**src/rtl/key_steer.sv**
```systemverilog
// Two-button relative steering: synchronise and debounce each button, then
// rotate the absolute heading by 90 degrees on each press and strobe keydown.
//
// state      | meaning
// -----------+---------------------------------
// KEY_RIGHT  | heading right (reset / restart)
// KEY_DOWN   | heading down
// KEY_LEFT   | heading left
// KEY_UP     | heading up
module key_steer #(
    parameter int DEBOUNCE_CYCLES = 250000
) (
    input  logic       clk,
    input  logic       rst,
    input  logic       btn,
    input  logic       btn1,
    input  logic       restart,
    output logic [3:0] code,
    output logic       keydown
);

    localparam int CW = $clog2(DEBOUNCE_CYCLES);
    localparam logic [CW-1:0] CNT_MAX = CW'(DEBOUNCE_CYCLES - 1);

    typedef enum logic [3:0] {
        KEY_LEFT  = 4'h2,
        KEY_DOWN  = 4'h3,
        KEY_RIGHT = 4'h4,
        KEY_UP    = 4'h7
    } heading_t;

    // Bit 0 is the left-steer button, bit 1 the right-steer button.
    logic [1:0]    sync_a;
    logic [1:0]    sync_b;
    logic [1:0]    stable;
    logic [1:0]    stable_q;
    logic [CW-1:0] cnt [2];
    logic [1:0]    press;

    heading_t heading, heading_nxt;
    logic     keydown_nxt;

    always_ff @(posedge clk) begin
        if (!rst) begin
            sync_a   <= 2'b11;
            sync_b   <= 2'b11;
            stable   <= 2'b11;
            stable_q <= 2'b11;
            for (int i = 0; i < 2; i++) cnt[i] <= '0;
        end else begin
            sync_a   <= {btn1, btn};
            sync_b   <= sync_a;
            stable_q <= stable;
            for (int i = 0; i < 2; i++) begin
                if (sync_b[i] == stable[i]) begin
                    cnt[i] <= '0;
                end else if (cnt[i] == CNT_MAX) begin
                    stable[i] <= sync_b[i];
                    cnt[i]    <= '0;
                end else begin
                    cnt[i] <= cnt[i] + 1'b1;
                end
            end
        end
    end

    // Only the released-to-pressed transition counts as an event.
    assign press = stable_q & ~stable;

    always_ff @(posedge clk) begin
        if (!rst) begin
            heading <= KEY_RIGHT;
            keydown <= 1'b0;
        end else begin
            heading <= heading_nxt;
            keydown <= keydown_nxt;
        end
    end

    always_comb begin
        heading_nxt = heading;
        keydown_nxt = 1'b0;
        if (restart) begin
            heading_nxt = KEY_RIGHT;
        end else if (press == 2'b01) begin
            keydown_nxt = 1'b1;
            case (heading)
                KEY_UP:    heading_nxt = KEY_LEFT;
                KEY_LEFT:  heading_nxt = KEY_DOWN;
                KEY_DOWN:  heading_nxt = KEY_RIGHT;
                default:   heading_nxt = KEY_UP;
            endcase
        end else if (press == 2'b10) begin
            keydown_nxt = 1'b1;
            case (heading)
                KEY_UP:    heading_nxt = KEY_RIGHT;
                KEY_RIGHT: heading_nxt = KEY_DOWN;
                KEY_DOWN:  heading_nxt = KEY_LEFT;
                default:   heading_nxt = KEY_UP;
            endcase
        end
    end

    assign code = heading;

endmodule

```
**config.mk**
```make
export PLATFORM = ihp-sg13g2
export DESIGN_NAME = key_steer
export DESIGN_NICKNAME = d
export VERILOG_FILES = /design/src/rtl/key_steer.sv
export SDC_FILE = /design/constraint.sdc
export NUM_CORES = 1
export LEC_CHECK = 0
export BUFFER_PORTS_ARGS = -buffer_cell sg13g2_buf_2
export CORE_UTILIZATION = 60
export DETAILED_ROUTE_END_ITERATION = 10
export GPL_TIMING_DRIVEN = 1
export PLACE_DENSITY = 0.9
export SETUP_SLACK_MARGIN = 0.5
export SLEW_MARGIN = 5
export SYNTH_ARGS = -nofsm -noshare
export SYNTH_HDL_FRONTEND = slang
export SYNTH_SLANG_ARGS = --single-unit
```
**constraint.sdc**
```tcl
create_clock -name clk -period 1.2 [get_ports clk]
set_input_delay 0.06 -clock clk [delete_from_list [all_inputs] [get_ports clk]]
set_output_delay 0.06 -clock clk [all_outputs]
set_load 0.01 [all_outputs]
```
**ihp-sg13g2_excerpts/config.mk**
```make
# Excerpt of ihp-sg13g2/config.mk
# The design's config.mk overrides what is set with ?=.
export DONT_USE_CELLS += \
sg13g2_lgcp_1 \
sg13g2_sighold \
sg13g2_slgcp_1 \
sg13g2_dfrbp_2
export MIN_ROUTING_LAYER    ?= Metal2
export MAX_ROUTING_LAYER    ?= Metal5
```
**ihp-sg13g2_excerpts/tech.lef**
```lef
# Excerpt of ihp-sg13g2/lef/sg13g2_tech.lef
LAYER Metal2
  TYPE ROUTING ;
  DIRECTION VERTICAL ;
  PITCH 0.48 ;
  WIDTH 0.20 ;
END Metal2
LAYER Metal3
  TYPE ROUTING ;
  DIRECTION HORIZONTAL ;
  PITCH 0.42 ;
  WIDTH 0.20 ;
END Metal3
LAYER Metal4
  TYPE ROUTING ;
  DIRECTION VERTICAL ;
  PITCH 0.48 ;
  WIDTH 0.20 ;
END Metal4
LAYER Metal5
  TYPE ROUTING ;
  DIRECTION HORIZONTAL ;
  PITCH 0.42 ;
  WIDTH 0.20 ;
END Metal5
# Excerpt of ihp-sg13g2/lef/sg13g2_stdcell.lef
SITE CoreSite
  CLASS CORE ;
  SIZE 0.48 BY 3.78 ;
END CoreSite
```
**ihp-sg13g2_excerpts/setRC.tcl**
```tcl
# Excerpt of ihp-sg13g2/setRC.tcl
# Resistance in kohm and capacitance in pF, per um of wire. Final timing uses extracted values instead.
set_layer_rc -layer Metal2 -resistance 2.53519E-03 -capacitance 1.69121E-04
set_layer_rc -layer Metal3 -resistance 1.54329E-03 -capacitance 1.82832E-04
set_layer_rc -layer Metal4 -resistance 6.31424E-04 -capacitance 1.66454E-04
set_layer_rc -layer Metal5 -resistance 6.84051E-04 -capacitance 8.57431E-05
set_wire_rc -signal -resistance 2.07259E-03 -capacitance 1.73072E-04
set_wire_rc -clock -resistance 2.48603E-03 -capacitance 1.44812E-04
```
**ihp-sg13g2_excerpts/cells.lib**
```liberty
/* An excerpt, not the whole library; the values are those that the flow read. It holds, for a
   selection of cell families, the type with the most total area after synthesis of run 1. It also
   covers part of the worst setup path after layout of run 1. Delay tables are given for some arcs
   of that path, cut to the rows and columns near its slews and loads. Of an arc's conditions, only
   those that set its delay on the path are kept. Everything else is left out. */
/* ihp-sg13g2/lib/sg13g2_stdcell_typ_1p20V_25C.lib */
library (sg13g2_stdcell_typ_1p20V_25C) {
  delay_model : table_lookup;
  capacitive_load_unit (1,pf);
  leakage_power_unit : "1pW";
  time_unit : "1ns";
  voltage_unit : "1V";
  nom_temperature : 25;
  nom_voltage : 1.2;
  operating_conditions (sg13g2_stdcell_typ_1p20V_25C) {
    process : 1;
    temperature : 25;
    voltage : 1.2;
  }
  lu_table_template (TIMING_DELAY_7x7ds1) {
    variable_1 : input_net_transition;
    variable_2 : total_output_net_capacitance;
  }
  cell (sg13g2_buf_2) {
    area : 9.072;
    pin (X) {
      direction : "output";
      function : "A";
      timing () {
        related_pin : "A";
        timing_sense : positive_unate;
        timing_type : combinational;
        cell_rise (TIMING_DELAY_7x7ds1) {
          index_1 ("0.174, 0.3294");
          index_2 ("0.001, 0.0468");
          values ( \
            "0.117733, 0.190429", \
            "0.152792, 0.229717" \
          );
        }
      }
    }
    pin (A) {
      direction : "input";
      capacitance : 0.00261926;
      rise_capacitance : 0.002663;
      fall_capacitance : 0.00257552;
    }
  }
  cell (sg13g2_dfrbpq_1) {
    area : 48.9888;
    cell_leakage_power : 510.516;
    pin (Q) {
      direction : "output";
      function : "IQ";
    }
    pin (CLK) {
      direction : "input";
      capacitance : 0.00276968;
      rise_capacitance : 0.00296935;
      fall_capacitance : 0.00253673;
    }
    pin (D) {
      direction : "input";
      capacitance : 0.00141962;
      rise_capacitance : 0.00140953;
      fall_capacitance : 0.00142972;
    }
    pin (RESET_B) {
      direction : "input";
      capacitance : 0.00508666;
      rise_capacitance : 0.00509659;
      fall_capacitance : 0.00507838;
    }
    ff (IQ,IQN) {
      clear : "RESET_B'";
      clocked_on : "CLK";
      next_state : "D";
    }
  }
  cell (sg13g2_dfrbpq_2) {
    area : 50.8032;
    pin (Q) {
      direction : "output";
      function : "IQ";
      timing () {
        related_pin : "CLK";
        timing_sense : non_unate;
        timing_type : rising_edge;
        cell_fall (TIMING_DELAY_7x7ds1) {
          index_1 ("0.0186, 0.0966, 0.174");
          index_2 ("0.001, 0.0468");
          values ( \
            "0.166796, 0.229169", \
            "0.204373, 0.266674", \
            "0.229688, 0.291984" \
          );
        }
      }
    }
    pin (CLK) {
      direction : "input";
      capacitance : 0.00277906;
      rise_capacitance : 0.00297907;
      fall_capacitance : 0.00254571;
    }
    pin (D) {
      direction : "input";
      capacitance : 0.00142328;
      rise_capacitance : 0.00141333;
      fall_capacitance : 0.00143324;
    }
    pin (RESET_B) {
      direction : "input";
      capacitance : 0.00513072;
      rise_capacitance : 0.00514108;
      fall_capacitance : 0.00512209;
    }
    ff (IQ,IQN) {
      clear : "RESET_B'";
      clocked_on : "CLK";
      next_state : "D";
    }
  }
  cell (sg13g2_mux2_1) {
    area : 18.144;
    pin (X) {
      direction : "output";
      function : "(!S*A0)+(S*A1)";
      timing () {
        related_pin : "S";
        timing_sense : negative_unate;
        timing_type : combinational;
        when : "(A0 * !A1)";
        cell_fall (TIMING_DELAY_7x7ds1) {
          index_1 ("0.0186, 0.0966");
          index_2 ("0.001, 0.0234");
          values ( \
            "0.138607, 0.204684", \
            "0.171992, 0.237997" \
          );
        }
      }
    }
    pin (A0) {
      direction : "input";
      capacitance : 0.00278055;
      rise_capacitance : 0.00282301;
      fall_capacitance : 0.00273808;
    }
    pin (A1) {
      direction : "input";
      capacitance : 0.00288461;
      rise_capacitance : 0.0029269;
      fall_capacitance : 0.00284232;
    }
    pin (S) {
      direction : "input";
      capacitance : 0.00505031;
      rise_capacitance : 0.00509659;
      fall_capacitance : 0.00500403;
    }
  }
  cell (sg13g2_nand3_1) {
    area : 9.072;
    pin (Y) {
      direction : "output";
      function : "!(A*B*C)";
      timing () {
        related_pin : "C";
        timing_sense : negative_unate;
        timing_type : combinational;
        cell_fall (TIMING_DELAY_7x7ds1) {
          index_1 ("0.0186, 0.0966, 0.174");
          index_2 ("0.001, 0.0234");
          values ( \
            "0.0571511, 0.192513", \
            "0.0828929, 0.223763", \
            "0.099889, 0.250183" \
          );
        }
      }
    }
    pin (A) {
      direction : "input";
      capacitance : 0.00287977;
      rise_capacitance : 0.00291574;
      fall_capacitance : 0.0028438;
    }
    pin (B) {
      direction : "input";
      capacitance : 0.00300949;
      rise_capacitance : 0.00311491;
      fall_capacitance : 0.00290407;
    }
    pin (C) {
      direction : "input";
      capacitance : 0.00297917;
      rise_capacitance : 0.00310025;
      fall_capacitance : 0.00285809;
    }
  }
  cell (sg13g2_nor3_1) {
    area : 9.072;
    cell_leakage_power : 95.0841;
    pin (Y) {
      direction : "output";
      function : "!(A+B+C)";
    }
    pin (A) {
      direction : "input";
      capacitance : 0.00301098;
      rise_capacitance : 0.00297013;
      fall_capacitance : 0.00305182;
    }
    pin (B) {
      direction : "input";
      capacitance : 0.00302226;
      rise_capacitance : 0.00301265;
      fall_capacitance : 0.00303188;
    }
    pin (C) {
      direction : "input";
      capacitance : 0.00289876;
      rise_capacitance : 0.00297618;
      fall_capacitance : 0.00282134;
    }
  }
  cell (sg13g2_nor4_2) {
    area : 21.7728;
    pin (Y) {
      direction : "output";
      function : "!(A+B+C+D)";
      timing () {
        related_pin : "C";
        timing_sense : negative_unate;
        timing_type : combinational;
        cell_rise (TIMING_DELAY_7x7ds1) {
          index_1 ("0.0966, 0.174");
          index_2 ("0.001, 0.0468, 0.078");
          values ( \
            "0.115165, 0.392629, 0.577629", \
            "0.13108, 0.416917, 0.602156" \
          );
        }
      }
    }
    pin (A) {
      direction : "input";
      capacitance : 0.00575888;
      rise_capacitance : 0.00569235;
      fall_capacitance : 0.0058254;
    }
    pin (B) {
      direction : "input";
      capacitance : 0.00571716;
      rise_capacitance : 0.00569981;
      fall_capacitance : 0.0057345;
    }
    pin (C) {
      direction : "input";
      capacitance : 0.00567206;
      rise_capacitance : 0.00570015;
      fall_capacitance : 0.00564397;
    }
    pin (D) {
      direction : "input";
      capacitance : 0.00553397;
      rise_capacitance : 0.00571868;
      fall_capacitance : 0.00534926;
    }
  }
  cell (sg13g2_xnor2_1) {
    area : 14.5152;
    cell_leakage_power : 194.767;
    pin (Y) {
      direction : "output";
      function : "!(A^B)";
    }
    pin (A) {
      direction : "input";
      capacitance : 0.00562179;
      rise_capacitance : 0.00565498;
      fall_capacitance : 0.0055886;
    }
    pin (B) {
      direction : "input";
      capacitance : 0.00508831;
      rise_capacitance : 0.00510961;
      fall_capacitance : 0.00506701;
    }
  }
}
```
# Word-level counts from Yosys, hierarchy flattened
# Memories as Yosys holds them, arrays and structs flattened.
# Cells that the tools add are included.
[word_totals]
register_bits = 13
word_cells = 70
memories = 1
output_inout_bits = 5
ram_bits = 36
[memory_table]
columns = ["memory", "words", "word_bits", "read_ports", "rd_ports_with_merged_regs", "write_ports", "line", "text"]
rows = [
  ["cnt", 2, 18, 2, 0, 2, "37", "logic [CW-1:0] cnt [2];"],
]
[op_classes]
reduce_logical = 4
n_eq_ne = 10
n_mux = 35
bitwise_logic = 11
addsub = 2
[ops]
columns = ["cell", "count"]
rows = [
  ["$mux 18", 6],
  ["$add 18x1->18 const B", 2],
  ["$eq 18x18->1 const B", 2],
  ["$mux 1", 25],
  ["$pmux 3 s3", 2],
  ["$eq 4x2->1 const B", 2],
  ["$eq 4x3->1 const B", 2],
  ["$mux 4", 2],
  ["$or 1x1->1", 6],
  ["$reduce_and 2->1", 2],
  ["$not 1->1", 3],
  ["$and 2x2->2", 1],
  ["$eq 1x1->1", 2],
  ["$eq 2x1->1 const B", 1],
  ["$eq 2x2->1 const B", 1],
  ["$not 2->2", 1],
  ["$reduce_bool 2->1", 1],
  ["$reduce_or 2->1", 1],
]

# Depth between registers and ports, before layout
# Gate-level depths: netlist of run 1.
# An unclocked memory read counts as a cell.
[depth]
depth_word = 8
depth_mapped = 5
depth_no_buf = 4

# Worst setup path after synthesis of run 1
# OpenSTA, ideal clock, no wires.
[synth_path]
path_type = "flip-flop to flip-flop"
from = "memory cnt[1][8] in the netlist's numbering"
to = "memory cnt[1][16] in the netlist's numbering"
setup_ns = 0.141
path_stages_with_launch = 5
period_less_slack_ns = 1.145
path_buffers = 0
setup_slack_ns = 0.055
arrival_time_ns = 1.005
required_time_ns = 1.059
cell_sequence = "dfrbpq_1 nand3_1 nor4_1 mux2_1 nor4_1"
[synth_lines]
columns = ["item", "line"]
rows = [
  ["from (decl)", "37"],
]

# The excerpt's cells in the synthesized netlist of run 1
[synth_cells_by_type]
columns = ["cell", "count", "total_area_um2"]
rows = [
  ["dfrbpq_1", 48, 2351.5],
  ["xnor2_1", 24, 348.4],
  ["nor3_1", 32, 290.3],
  ["nand3_1", 14, 127.0],
  ["mux2_1", 6, 108.9],
  ["nor4_2", 3, 65.3],
  ["buf_2", 2, 18.1],
  ["other types (22)", 116, 1130.4],
  ["total", 245, 4439.8],
]

# Slew, load and delay along the final worst setup path of run 1
# Extracted parasitics: loads include the wires, and delays are computed at the effective capacitance, not at the whole load.
[layout_launch]
path_type = "flip-flop to flip-flop"
launch_clk_at_ns = 0.2329
[layout_path_arcs]
columns = ["cell", "pins", "edges", "wire_delay_in_ns", "input_transition_ns", "load_pF", "cell_delay_ns", "out_arrival_ns"]
rows = [
  ["dfrbpq_2", "CLK -> Q", "rise -> fall", 0.0000, 0.0501, 0.0184, 0.2055, 0.4384],
  ["buf_1", "A -> X", "fall -> fall", 0.0003, 0.0410, 0.0162, 0.0996, 0.5383],
  ["nor2_1", "A -> Y", "fall -> rise", 0.0004, 0.0587, 0.0061, 0.0849, 0.6236],
  ["nand3_1", "C -> Y", "rise -> fall", 0.0001, 0.0721, 0.0171, 0.1747, 0.7983],
  ["nor4_2", "C -> Y", "fall -> rise", 0.0005, 0.1665, 0.0179, 0.2343, 1.0331],
  ["buf_2", "A -> X", "rise -> rise", 0.0004, 0.2111, 0.0320, 0.1756, 1.2091],
  ["mux2_1", "S -> X", "rise -> fall", 0.0005, 0.0786, 0.0025, 0.1688, 1.3784],
]
[layout_capture]
arrival_time_ns = 1.3784
required_time_ns = 1.3277
setup_slack_ns = -0.0507

==> impl_results.md, run 1 <==
* Status: finished, violations left
* Violated checks: negative setup slack
* Critical path endpoint category: flop
* Achievable Freq at 800 MHz
* Worst vdd ir at approximately 3400 uV
* Antenna Nets Post-Route at 0
* Routed len/inst at 35.3 um
* RSZ-0062 raised after global routing: true
* Fin Setup TNS at -0.328 ns
* Iter 0 DRT Violations at 188
* Post-synthesis simple-gate area fraction at ~28%
* GRT overflow at 0
* CP Class: flop to flop
* Worst hold start: rst
* Clock latency on the worst-skew pair at 0.24 ns
* Residual DRC at 0
* Routability cong. at 0.447
* Slew HR at 91.2%
* DP Wirelength at 5050 um
* Synth-to-Final Area Change at 43.8%
* Largest net degree at the start of global routing at 9
* Worst-Margin Slew at 0.221 ns
* CORE AREA at between 0.007 and 0.008 mm^2
* Global-route wire length before repair at 16800 um
* Final wirelength at around 13000 um
* Root buffer selected by CTS: buf_4
* Initial Util at 62.5%
* Max-fanout violation count at 0
* Port Buffers at 8
* Finish-stage setup viols at 17
* Critical Path Start: cnt[1][4]
* Pins Over Slew Limit at 0
* Via count at approximately 2700
* Worst min path class: primary input to flop
* Worst Setup Start Kind: flop
* Layout cell share with drive strength beyond 1 at a little under two fifths
* Post-synthesis mux area share at 2.45%
* Worst Skew at 0.0116 ns
* CTS tree: built
* Pwr Density at 465 mW/mm^2
* XOR/XNOR Fraction of Synth Area at between 10 and 15%
* Period utilization at 104%
* Static leakage at ~0.11 uW
* Final worst slack at -0.0507 ns
* CTS Buf Count at 9
* Yosys warning total at 1
* Routed wl Metal3 at 4820 um
* Post-Syn Instances at 245
* Fin area at 0.00638 mm^2
* Most used flip-flop cell after synthesis: dfrbpq_1
* Top Layer Used: Metal5
* Clk slew on worst S/H paths at 0.06 ns
* Standard-cell row count at 22
* Compound-cell area share of the yosys netlist at 1.68%
* Metal4 wire len at 2210 um
* Die height at around 120 um
* Overall Global Routing Usage at 10.7%
* Nets at 379
* Clk sinks at 48
* Vias/cell at 7.11
* Post-route minimum period at 1.25 ns
* Initial antenna violation count at 0
* Final Hold Viols at 0
* Num ports at 10
* Post-synthesis cell area at 0.00444 mm^2
* Drt pass-1 iters at 4
* CP required at 1.33 ns
* Die area at 0.0146 mm^2
* Die W at 121 um
* Syn Area/Cell at 18.1 um^2
* Sequential-to-total area share from yosys stat at 53.0%
* Max Buffers Root-to-Sink at 2
* Tap cells at 0
* Post-DP Area at between 0.005 and 0.006 mm^2
* Max-cap violations at 0
* Worst R2R Start: cnt[1][4]
* Max H-tree Level at 3
* Largest family of logic cells by synthesized area: simple AND/OR/NAND/NOR gates
* Metal2 WL at 6310 um
* Inserted Diodes at 0
* Yosys reg bits at 48
* Arrival time worst endpoint at 1.38 ns
* CP Max Fanout at 3
* Vias in the first global route at 2415
* Reg2reg setup slack at -0.05 ns
* Netlist cell types at 29
[critical path: stages, from the launching register on]
cell      delay, ns
dfrbpq_2       0.21
buf_1          0.10
nor2_1         0.08
nand3_1        0.17
nor4_2         0.23
buf_2          0.18
mux2_1         0.17
[cell type report]
type,count,area (um^2)
fillers,150,722
clock buffers,16,181
repair buffers,81,1060
tie cells,49,356
inverters,12,67.1
multi-input cells,173,2310
flip-flops and latches,48,2410
[routing by layer]
layer | track usage [%] | up-vias
Metal5 | 0 | -
Metal4 | 1.60 | 8
Metal3 | 13.0 | 300
Metal2 | 30.5 | 1273
Metal1 | - | 1112
[registers in the layout (all words and copies together) (netlist names)]
register and flops:
cnt 36, code 3, keydown 1, stable 2, stable_q 2, sync_a 2, sync_b 2
[per-stage QoR]
step / total power, uW / cells / setup WS (ns) / util [%] / hold WS, ns
finish: 2970 / 379 / -0.0507 / 89.8 / 0.0309
global route: 3030 / 379 / -0.123 / 89.8 / 0.0173
CTS: 2880 / 362 / 0.137 / 82.0 / 0.0115
detailed placement: 2200 / 316 / 0.00576 / 70.4 / 0.226
global placement: 2200 / 316 / 0.0382 / 70.4 / 0.220
floorplan: 2200 / 292 / 0.116 / - / 0.157
[path summary, 6_finish.rpt]
path / depth (start not counted) / end
worst min-delay path: 2 / sync_a[1]
worst min register to register: 1 / sync_b[0]
worst max register to register: 6 / stable[1]
worst max-delay path: 6 / stable[1]
[power breakdown]
group | total, uW | internal [uW] | switching (uW)
logic | 80.2 | 26.3 | 53.8
clock network | 757 | 342 | 415
registers | 2130 | 2130 | 2.61
total | 2970 | 2500 | 471
[placed cells by master (no fill, tap or decap), types with 3 or more instances in the layout]
cell / count
nand3_1: 14
nand4_1: 9
buf_2: 22
buf_4: 12
nand2b_1: 9
nor3_2: 30
or4_1: 4
dfrbpq_2: 32
xnor2_1: 24
nor2_1: 12
mux2_1: 6
dfrbpq_1: 16
nor4_2: 17
and3_1: 3
buf_1: 45
nand2_1: 6
xor2_1: 9
tiehi: 48
buf_16: 6
buf_8: 10
nor2_2: 8
o21ai_1: 3
inv_1: 11
or2_1: 3
[cell families after synthesis]
logic type | Yosys count
compound gates | 7
buf+inv | 22
other cells | 2
flops | 48
simple gates | 127
xor+xnor | 33
mux | 6
[timing repair]
action	in CTS	in global routing
hold buffers	2	0
hold endpoints to repair	2	0
resized for setup	70	56
setup buffers	28	17
pin swaps	32	46
endpoints found under the setup margin	42	43
[cell usage after synthesis (6+ instances only)]
cell type	count	area, um^2
nor4_1	14	152
inv_1	12	65.3
xnor2_1	24	348
nand4_1	9	98.0
dfrbpq_1	48	2350
xor2_1	9	131
mux2_1	6	109
nor2_1	20	145
nand3_1	14	127
nand2_1	8	58.1
nand2b_1	10	90.7
nor3_1	32	290
(Power assumes the default switching activity.)
==> run 2, diff against run 1 <==
- HOLD_SLACK_MARGIN: not set -> 0.02
- SETUP_SLACK_MARGIN: 0.5 -> 0.2
==> impl_results.md, run 2 (synthesized netlist as in run 1, its figures left out) <==
* Status: finished, final reports clean
* CP required at 1.29 ns (-0.04 ns)
* Inserted Diodes at 0 (unchanged)
* Achievable Freq at 859 MHz (+7.5%)
* CP Max Fanout at 3 (unchanged)
* Die height at 121 um (unchanged)
* CP Class: flop to flop
* CTS Buf Count at 9 (unchanged)
* Critical path's slowest cell: dfrbpq_2
* Die area at 0.0146 mm^2 (unchanged)
* Max Buffers Root-to-Sink at 2 (unchanged)
* Routed len/inst at 26.6 um (-25%)
* Standard-cell row count at 22 (unchanged)
* Metal3 usage at 10.7% (-2.3 points)
* Vias in the first global route at 2117 (-12%)
* Worst vdd ir at 2750 uV (-20%)
* Critical path endpoint category: flop
* Critical Path Start: cnt[0][3]
* Arrival time worst endpoint at 1.25 ns (-0.13 ns)
* Layout cell share with drive strength beyond 1 at 32.6% (-5.2 points)
* Slew HR at 91.6% (+0.46 points)
* Crit path largest cell delay at 0.19 ns (-0.04 ns)
* Metal2 Usage GRT at 25.8% (-4.7 points)
* Iter 0 DRT Violations at 144 (-23%)
* Worst-Margin Slew at 0.210 ns (-0.0116 ns)
* Post-route minimum period at 1.16 ns (-0.0868 ns)
* Metal4 global-route usage at 0.294% (-1.3 points)
* Worst hold start: rst
* Period utilization at 97.0% (-7.2 points)
* Static leakage at 0.108 uW (-0.74%)
* GR peak layer: Metal2
* RSZ-0062 raised after global routing: true
* Worst R2R Start: cnt[0][3]
* Via count at 2409 (-11%)
* Synth-to-Final Area Change at 39.2%
* Tap cells at 0 (unchanged)
* CTS tree: built
* Residual DRC at 0 (unchanged)
* Finish-stage setup viols at 0 (-17)
* Clock latency on the worst-skew pair at 0.25 ns (about the same)
* Final Hold Viols at 0 (unchanged)
* GRT overflow at 0 (unchanged)
* Util after Layout at 87.0% (-2.9 points)
* Largest net degree at the start of global routing at 9 (unchanged)
* Root buffer selected by CTS: buf_4
* Routability cong. at 0.447 (about the same)
* Worst Skew at 0.0105 ns (-0.00108 ns)
* Die W at 121 um (unchanged)
* Max-fanout violation count at 0 (unchanged)
* Num ports at 10 (unchanged)
* Most frequent cells in the layout: 51 x buf_1, 48 x tiehi, 28 x dfrbpq_2, 27 x nor3_2, 25 x buf_2
* Worst min path class: primary input to flop
* Biggest register: cnt
* Initial Util at 62.5% (unchanged)
* Drt pass-1 iters at 4 (unchanged)
* DP Wirelength at 4930 um (-2.3%)
* Worst Setup Start Kind: flop
* Global-route wire length before repair at 14000 um (-17%)
* Pins Over Slew Limit at 0 (unchanged)
* Total power at 2900 uW (-2.4%)
* CORE AREA at 0.00711 mm^2 (unchanged)
* Clk sinks at 48 (unchanged)
* Critical-path cell list: nand4_1, nor4_2, buf_2, buf_8, nor2_1, nor4_1
* Initial antenna violation count at 0 (unchanged)
* Max H-tree Level at 3 (unchanged)
* Antenna Nets Post-Route at 0 (unchanged)
* Overall Global Routing Usage at 8.72% (-2.0 points)
* Pwr Density at 469 mW/mm^2 (+0.81%)
* Largest register FFs at 36 (unchanged)
* Clk slew on worst S/H paths at 0.06 ns (about the same)
* Port Buffers at 8 (unchanged)
* Nets at 389 (+2.6%)
* Final wirelength at 10300 um (-23%)
* Vias/cell at 6.22 (-12%)
* Max-cap violations at 0 (unchanged)
* Most common cell after layout, fill and taps aside: buf_1
run 2: cell count changes in the layout (fill, tap and decap cells not counted), sizes merged:
cell / previous run / this run
dlygate4sd3: 2 / 4
buf: 95 / 101
run 2: metrics by stage:
stage / hold slack, ns / setup TNS (ns) / cells / cell area [um^2] / setup WS [ns]
2_1_floorplan: 0.157 / 0 / 292 / 4840 / 0.116
3_3_place_gp: 0.219 / 0 / 316 / 4990 / 0.0730
3_5_place_dp: 0.224 / 0 / 316 / 4990 / 0.00222
4_1_cts: 0.0714 / 0 / 363 / 5710 / 0.129
5_1_grt: 0.0847 / -0.0634 / 387 / 6180 / -0.0164
6_report: 0.0883 / 0 / 387 / 6180 / 0.0361
run 2: where the power goes:
part,switching [uW],internal (uW),total (uW)
registers,2.11,2130,2130
logic,42.8,20.6,63.5
clock network,379,323,702
total,424,2470,2900
run 2: timing repair:
action                                  in CTS  in global routing
endpoints found under the setup margin      33                 38
gates resized for setup                     55                 49
hold buffers                                 4                  0
pin swaps                                   21                 34
setup buffers                               29                 24
endpoints found under the hold margin        4                  0
run 2: final timing paths:
kind / to / slack, ns / cells past startpoint
worst max-delay path: cnt[0][17] / 0.04 / 6
worst min-delay path: stable[1] / 0.09 / 3
worst min register to register: sync_b[0] / 0.28 / 1
worst max register to register: cnt[0][17] / 0.04 / 6
run 2: critical path: cells and delay by family, from the launching register on:
kind | cells | cell delay, ns
buffers and inverters | 2 | 0.24
AND/OR/NAND/NOR | 4 | 0.58
flip-flops | 1 | 0.19
run 2: cell type report:
| class | count | area (um^2) |
|---|---|---|
| sequential | 48 | 2400 |
| multi-input combinational | 173 | 2230 |
| timing repair buffer | 91 | 958 |
| fill | 200 | 925 |
| tie | 49 | 356 |
| clock buffer | 14 | 167 |
| inverter | 12 | 67.1 |
run 2: per-layer routing:
| layer | wire (um) | up-vias |
|---|---|---|
| Metal5 | 0 | - |
| Metal4 | 958 | 0 |
| Metal3 | 3530 | 158 |
| Metal2 | 5790 | 1116 |
| Metal1 | - | 1135 |
==> run 3, diff against run 2 <==
- SETUP_SLACK_MARGIN: 0.2 -> not set
- clock period: 1.2 -> 1.1 ns (I/O delays scaled with it)
==> impl_results.md, run 3 (synthesized netlist as in run 1, its figures left out) <==
* CP required at 1.22 ns (-0.07 ns)
* Fin Setup TNS at -1.31 ns (-1.31 ns)
* Iter 0 DRT Violations at 240 (+67%)
* Worst Skew at 0.00381 ns (-0.00668 ns)
* Residual DRC at 0 (unchanged)
* Worst Reg-to-Reg Cells at 6 (unchanged)
* Tap cells at 0 (unchanged)
* Most frequent cells in the layout: 48 x tiehi, 44 x buf_1, 42 x dfrbpq_1, 24 x xnor2_1, 23 x buf_2
* Die area at 0.0146 mm^2 (unchanged)
* Final worst slack at -0.102 ns (-0.138 ns)
* Largest register FFs at 36 (unchanged)
* Inserted Diodes at 0 (unchanged)
* Period utilization at 109% (+12 points)
* Die W at 121 um (unchanged)
* CTS tree: built
* Worst hold start: sync_a[0]
* Buffers & Inverters on Critical Path at 3 (+1)
* CP Class: flop to flop
* Synth-to-Final Area Change at 31.6%
* Fin area at 0.00584 mm^2 (-5.5%)
* Clk sinks at 48 (unchanged)
* Clock latency on the worst-skew pair at 0.23 ns (-0.02 ns)
* Hold Path Cell Cnt at 1 (-2)
* Worst Setup Start Kind: flop
* Nets at 378 (-2.8%)
* Layout cell share with drive strength beyond 1 at 21.8% (-11 points)
* Pwr Density at 525 mW/mm^2 (+12%)
* Post-DP Area at 0.00517 mm^2 (+3.7%)
* Final wirelength at 9060 um (-12%)
* Vias in the first global route at 2137 (+0.94%)
* Worst R2R Start: cnt[1][1]
* Slew HR at 89.2% (-2.5 points)
* GRT overflow at 0 (unchanged)
* Reg2reg setup slack at -0.10 ns (-0.14 ns)
* Most common cell after layout, fill and taps aside: tiehi
* Reg2reg end: cnt[1][15]
* Hold path endpoint: sync_b[0]
* Routability cong. at 0.452 (+1.2%)
* Critical path endpoint category: flop
* Port Buffers at 8 (unchanged)
* DP Wirelength at 5190 um (+5.3%)
* Standard-cell row count at 22 (unchanged)
* Max-fanout violation count at 0 (unchanged)
* Vias/cell at 6.04 (-2.9%)
* Routed len/inst at 24.4 um (-8.0%)
* Status: finished, violations left
* CORE AREA at 0.00711 mm^2 (unchanged)
* Dpl cells at 347 (+9.8%)
* Num ports at 10 (unchanged)
* Biggest register: cnt
* Root buffer selected by CTS: buf_4
* Critical path's slowest cell: dfrbpq_1
* Post-route minimum period at 1.20 ns (+0.0383 ns)
* Overall Global Routing Usage at 8.16% (-0.56 points)
* Clk slew on worst S/H paths at 0.05 ns (about the same)
* Drt pass-1 iters at 4 (unchanged)
* Worst-Margin Slew at 0.272 ns (+0.0620 ns)
* Worst min path class: flop to flop
* Initial Util at 62.5% (unchanged)
* Final Hold Viols at 0 (unchanged)
* Crit path largest cell delay at 0.21 ns (+0.02 ns)
* Global-route wire length before repair at 13000 um (-6.7%)
* Final Non-Filler Cells at 371 (-4.1%)
* FILL cells at 237 (+19%)
* Largest net degree at the start of global routing at 9 (unchanged)
* Pre-CTS setup slack at -0.0943 ns (-0.0966 ns)
* Finish-stage setup viols at 17 (+17)
* Max H-tree Level at 3 (unchanged)
* Pins Over Slew Limit at 0 (unchanged)
* CP delay by family, top: simple AND/OR/NAND/NOR gates
* CTS Buf Count at 9 (unchanged)
* Max Buffers Root-to-Sink at 2 (unchanged)
* Critical-path cell list: nand4_1, buf_2, nor4_2, buf_1, buf_8, nor3_1
* Static leakage at 0.120 uW (+11%)
* Arrival time worst endpoint at 1.32 ns (+0.07 ns)
* Antenna Nets Post-Route at 0 (unchanged)
* RSZ-0062 raised after global routing: true
* Util after Layout at 82.2% (-4.7 points)
* Max-cap violations at 0 (unchanged)
* Initial antenna violation count at 0 (unchanged)
* Violated checks: negative setup slack
* Worst vdd ir at 3070 uV (+11%)
* Via count at 2242 (-6.9%)
* Achievable Freq at 832 MHz (-3.2%)
* Die height at 121 um (unchanged)
* CP Max Fanout at 8 (+5)
## run 3: power breakdown
group          internal, uW  switching, uW
clock network           301            379
registers              2320           2.29
logic                  22.0           43.5
## run 3: through the flow
| step | hold WS (ns) | power [uW] |
|---|---|---|
| after floorplan | 0.152 | 2390 |
| after global placement | 0.215 | 2400 |
| after detailed placement | 0.218 | 2400 |
| after CTS | 0.0247 | 3050 |
| after global routing | 0.287 | 3140 |
| final | 0.275 | 3070 |
## run 3: layout make-up
| type | count | area (um^2) | area share (%) |
|---|---|---|---|
| repair buffers | 80 | 778 | 13.3 |
| inverters | 12 | 70.8 | 1.21 |
| multi-input cells | 173 | 2140 | 36.7 |
| tie cells | 49 | 356 | 6.09 |
| clock buffers | 9 | 131 | 2.24 |
| flip-flops and latches | 48 | 2360 | 40.4 |
## run 3: timing repair
| action | in CTS | in global routing |
|---|---|---|
| gates cloned | 0 | 0 |
| setup buffers | 8 | 4 |
| hold buffers | 3 | 1 |
| endpoints found under the hold margin | 3 | 1 |
| setup endpoints to repair | 23 | 34 |
| pin swaps | 4 | 29 |
| gates resized for setup | 10 | 53 |
## run 3: metal layers
layer | up-vias | GRT usage [%] | share of wire (%) | wire length, um
Metal3 | 147 | 10.0 | 31 | 2840
Metal2 | 987 | 23.9 | 56 | 5110
Metal4 | 0 | 0.458 | 12 | 1110
Metal5 | - | 0 | 0 | 0
Metal1 | 1108 | - | - | -
## run 3: worst max path at each step
| stage | start | to | slack, ns | cells after the start |
|---|---|---|---|---|
| floorplan | cnt[1][8] | cnt[1][16] | -0.05 | 4 |
| global placement | cnt[1][3] | cnt[1][13] | -0.08 | 6 |
| detailed placement | cnt[1][2] | cnt[1][12] | -0.09 | 6 |
| CTS | cnt[1][8] | cnt[1][15] | 0.0004 | 5 |
| global route | cnt[1][1] | cnt[1][15] | -0.20 | 5 |
| finish | cnt[1][1] | cnt[1][15] | -0.10 | 6 |
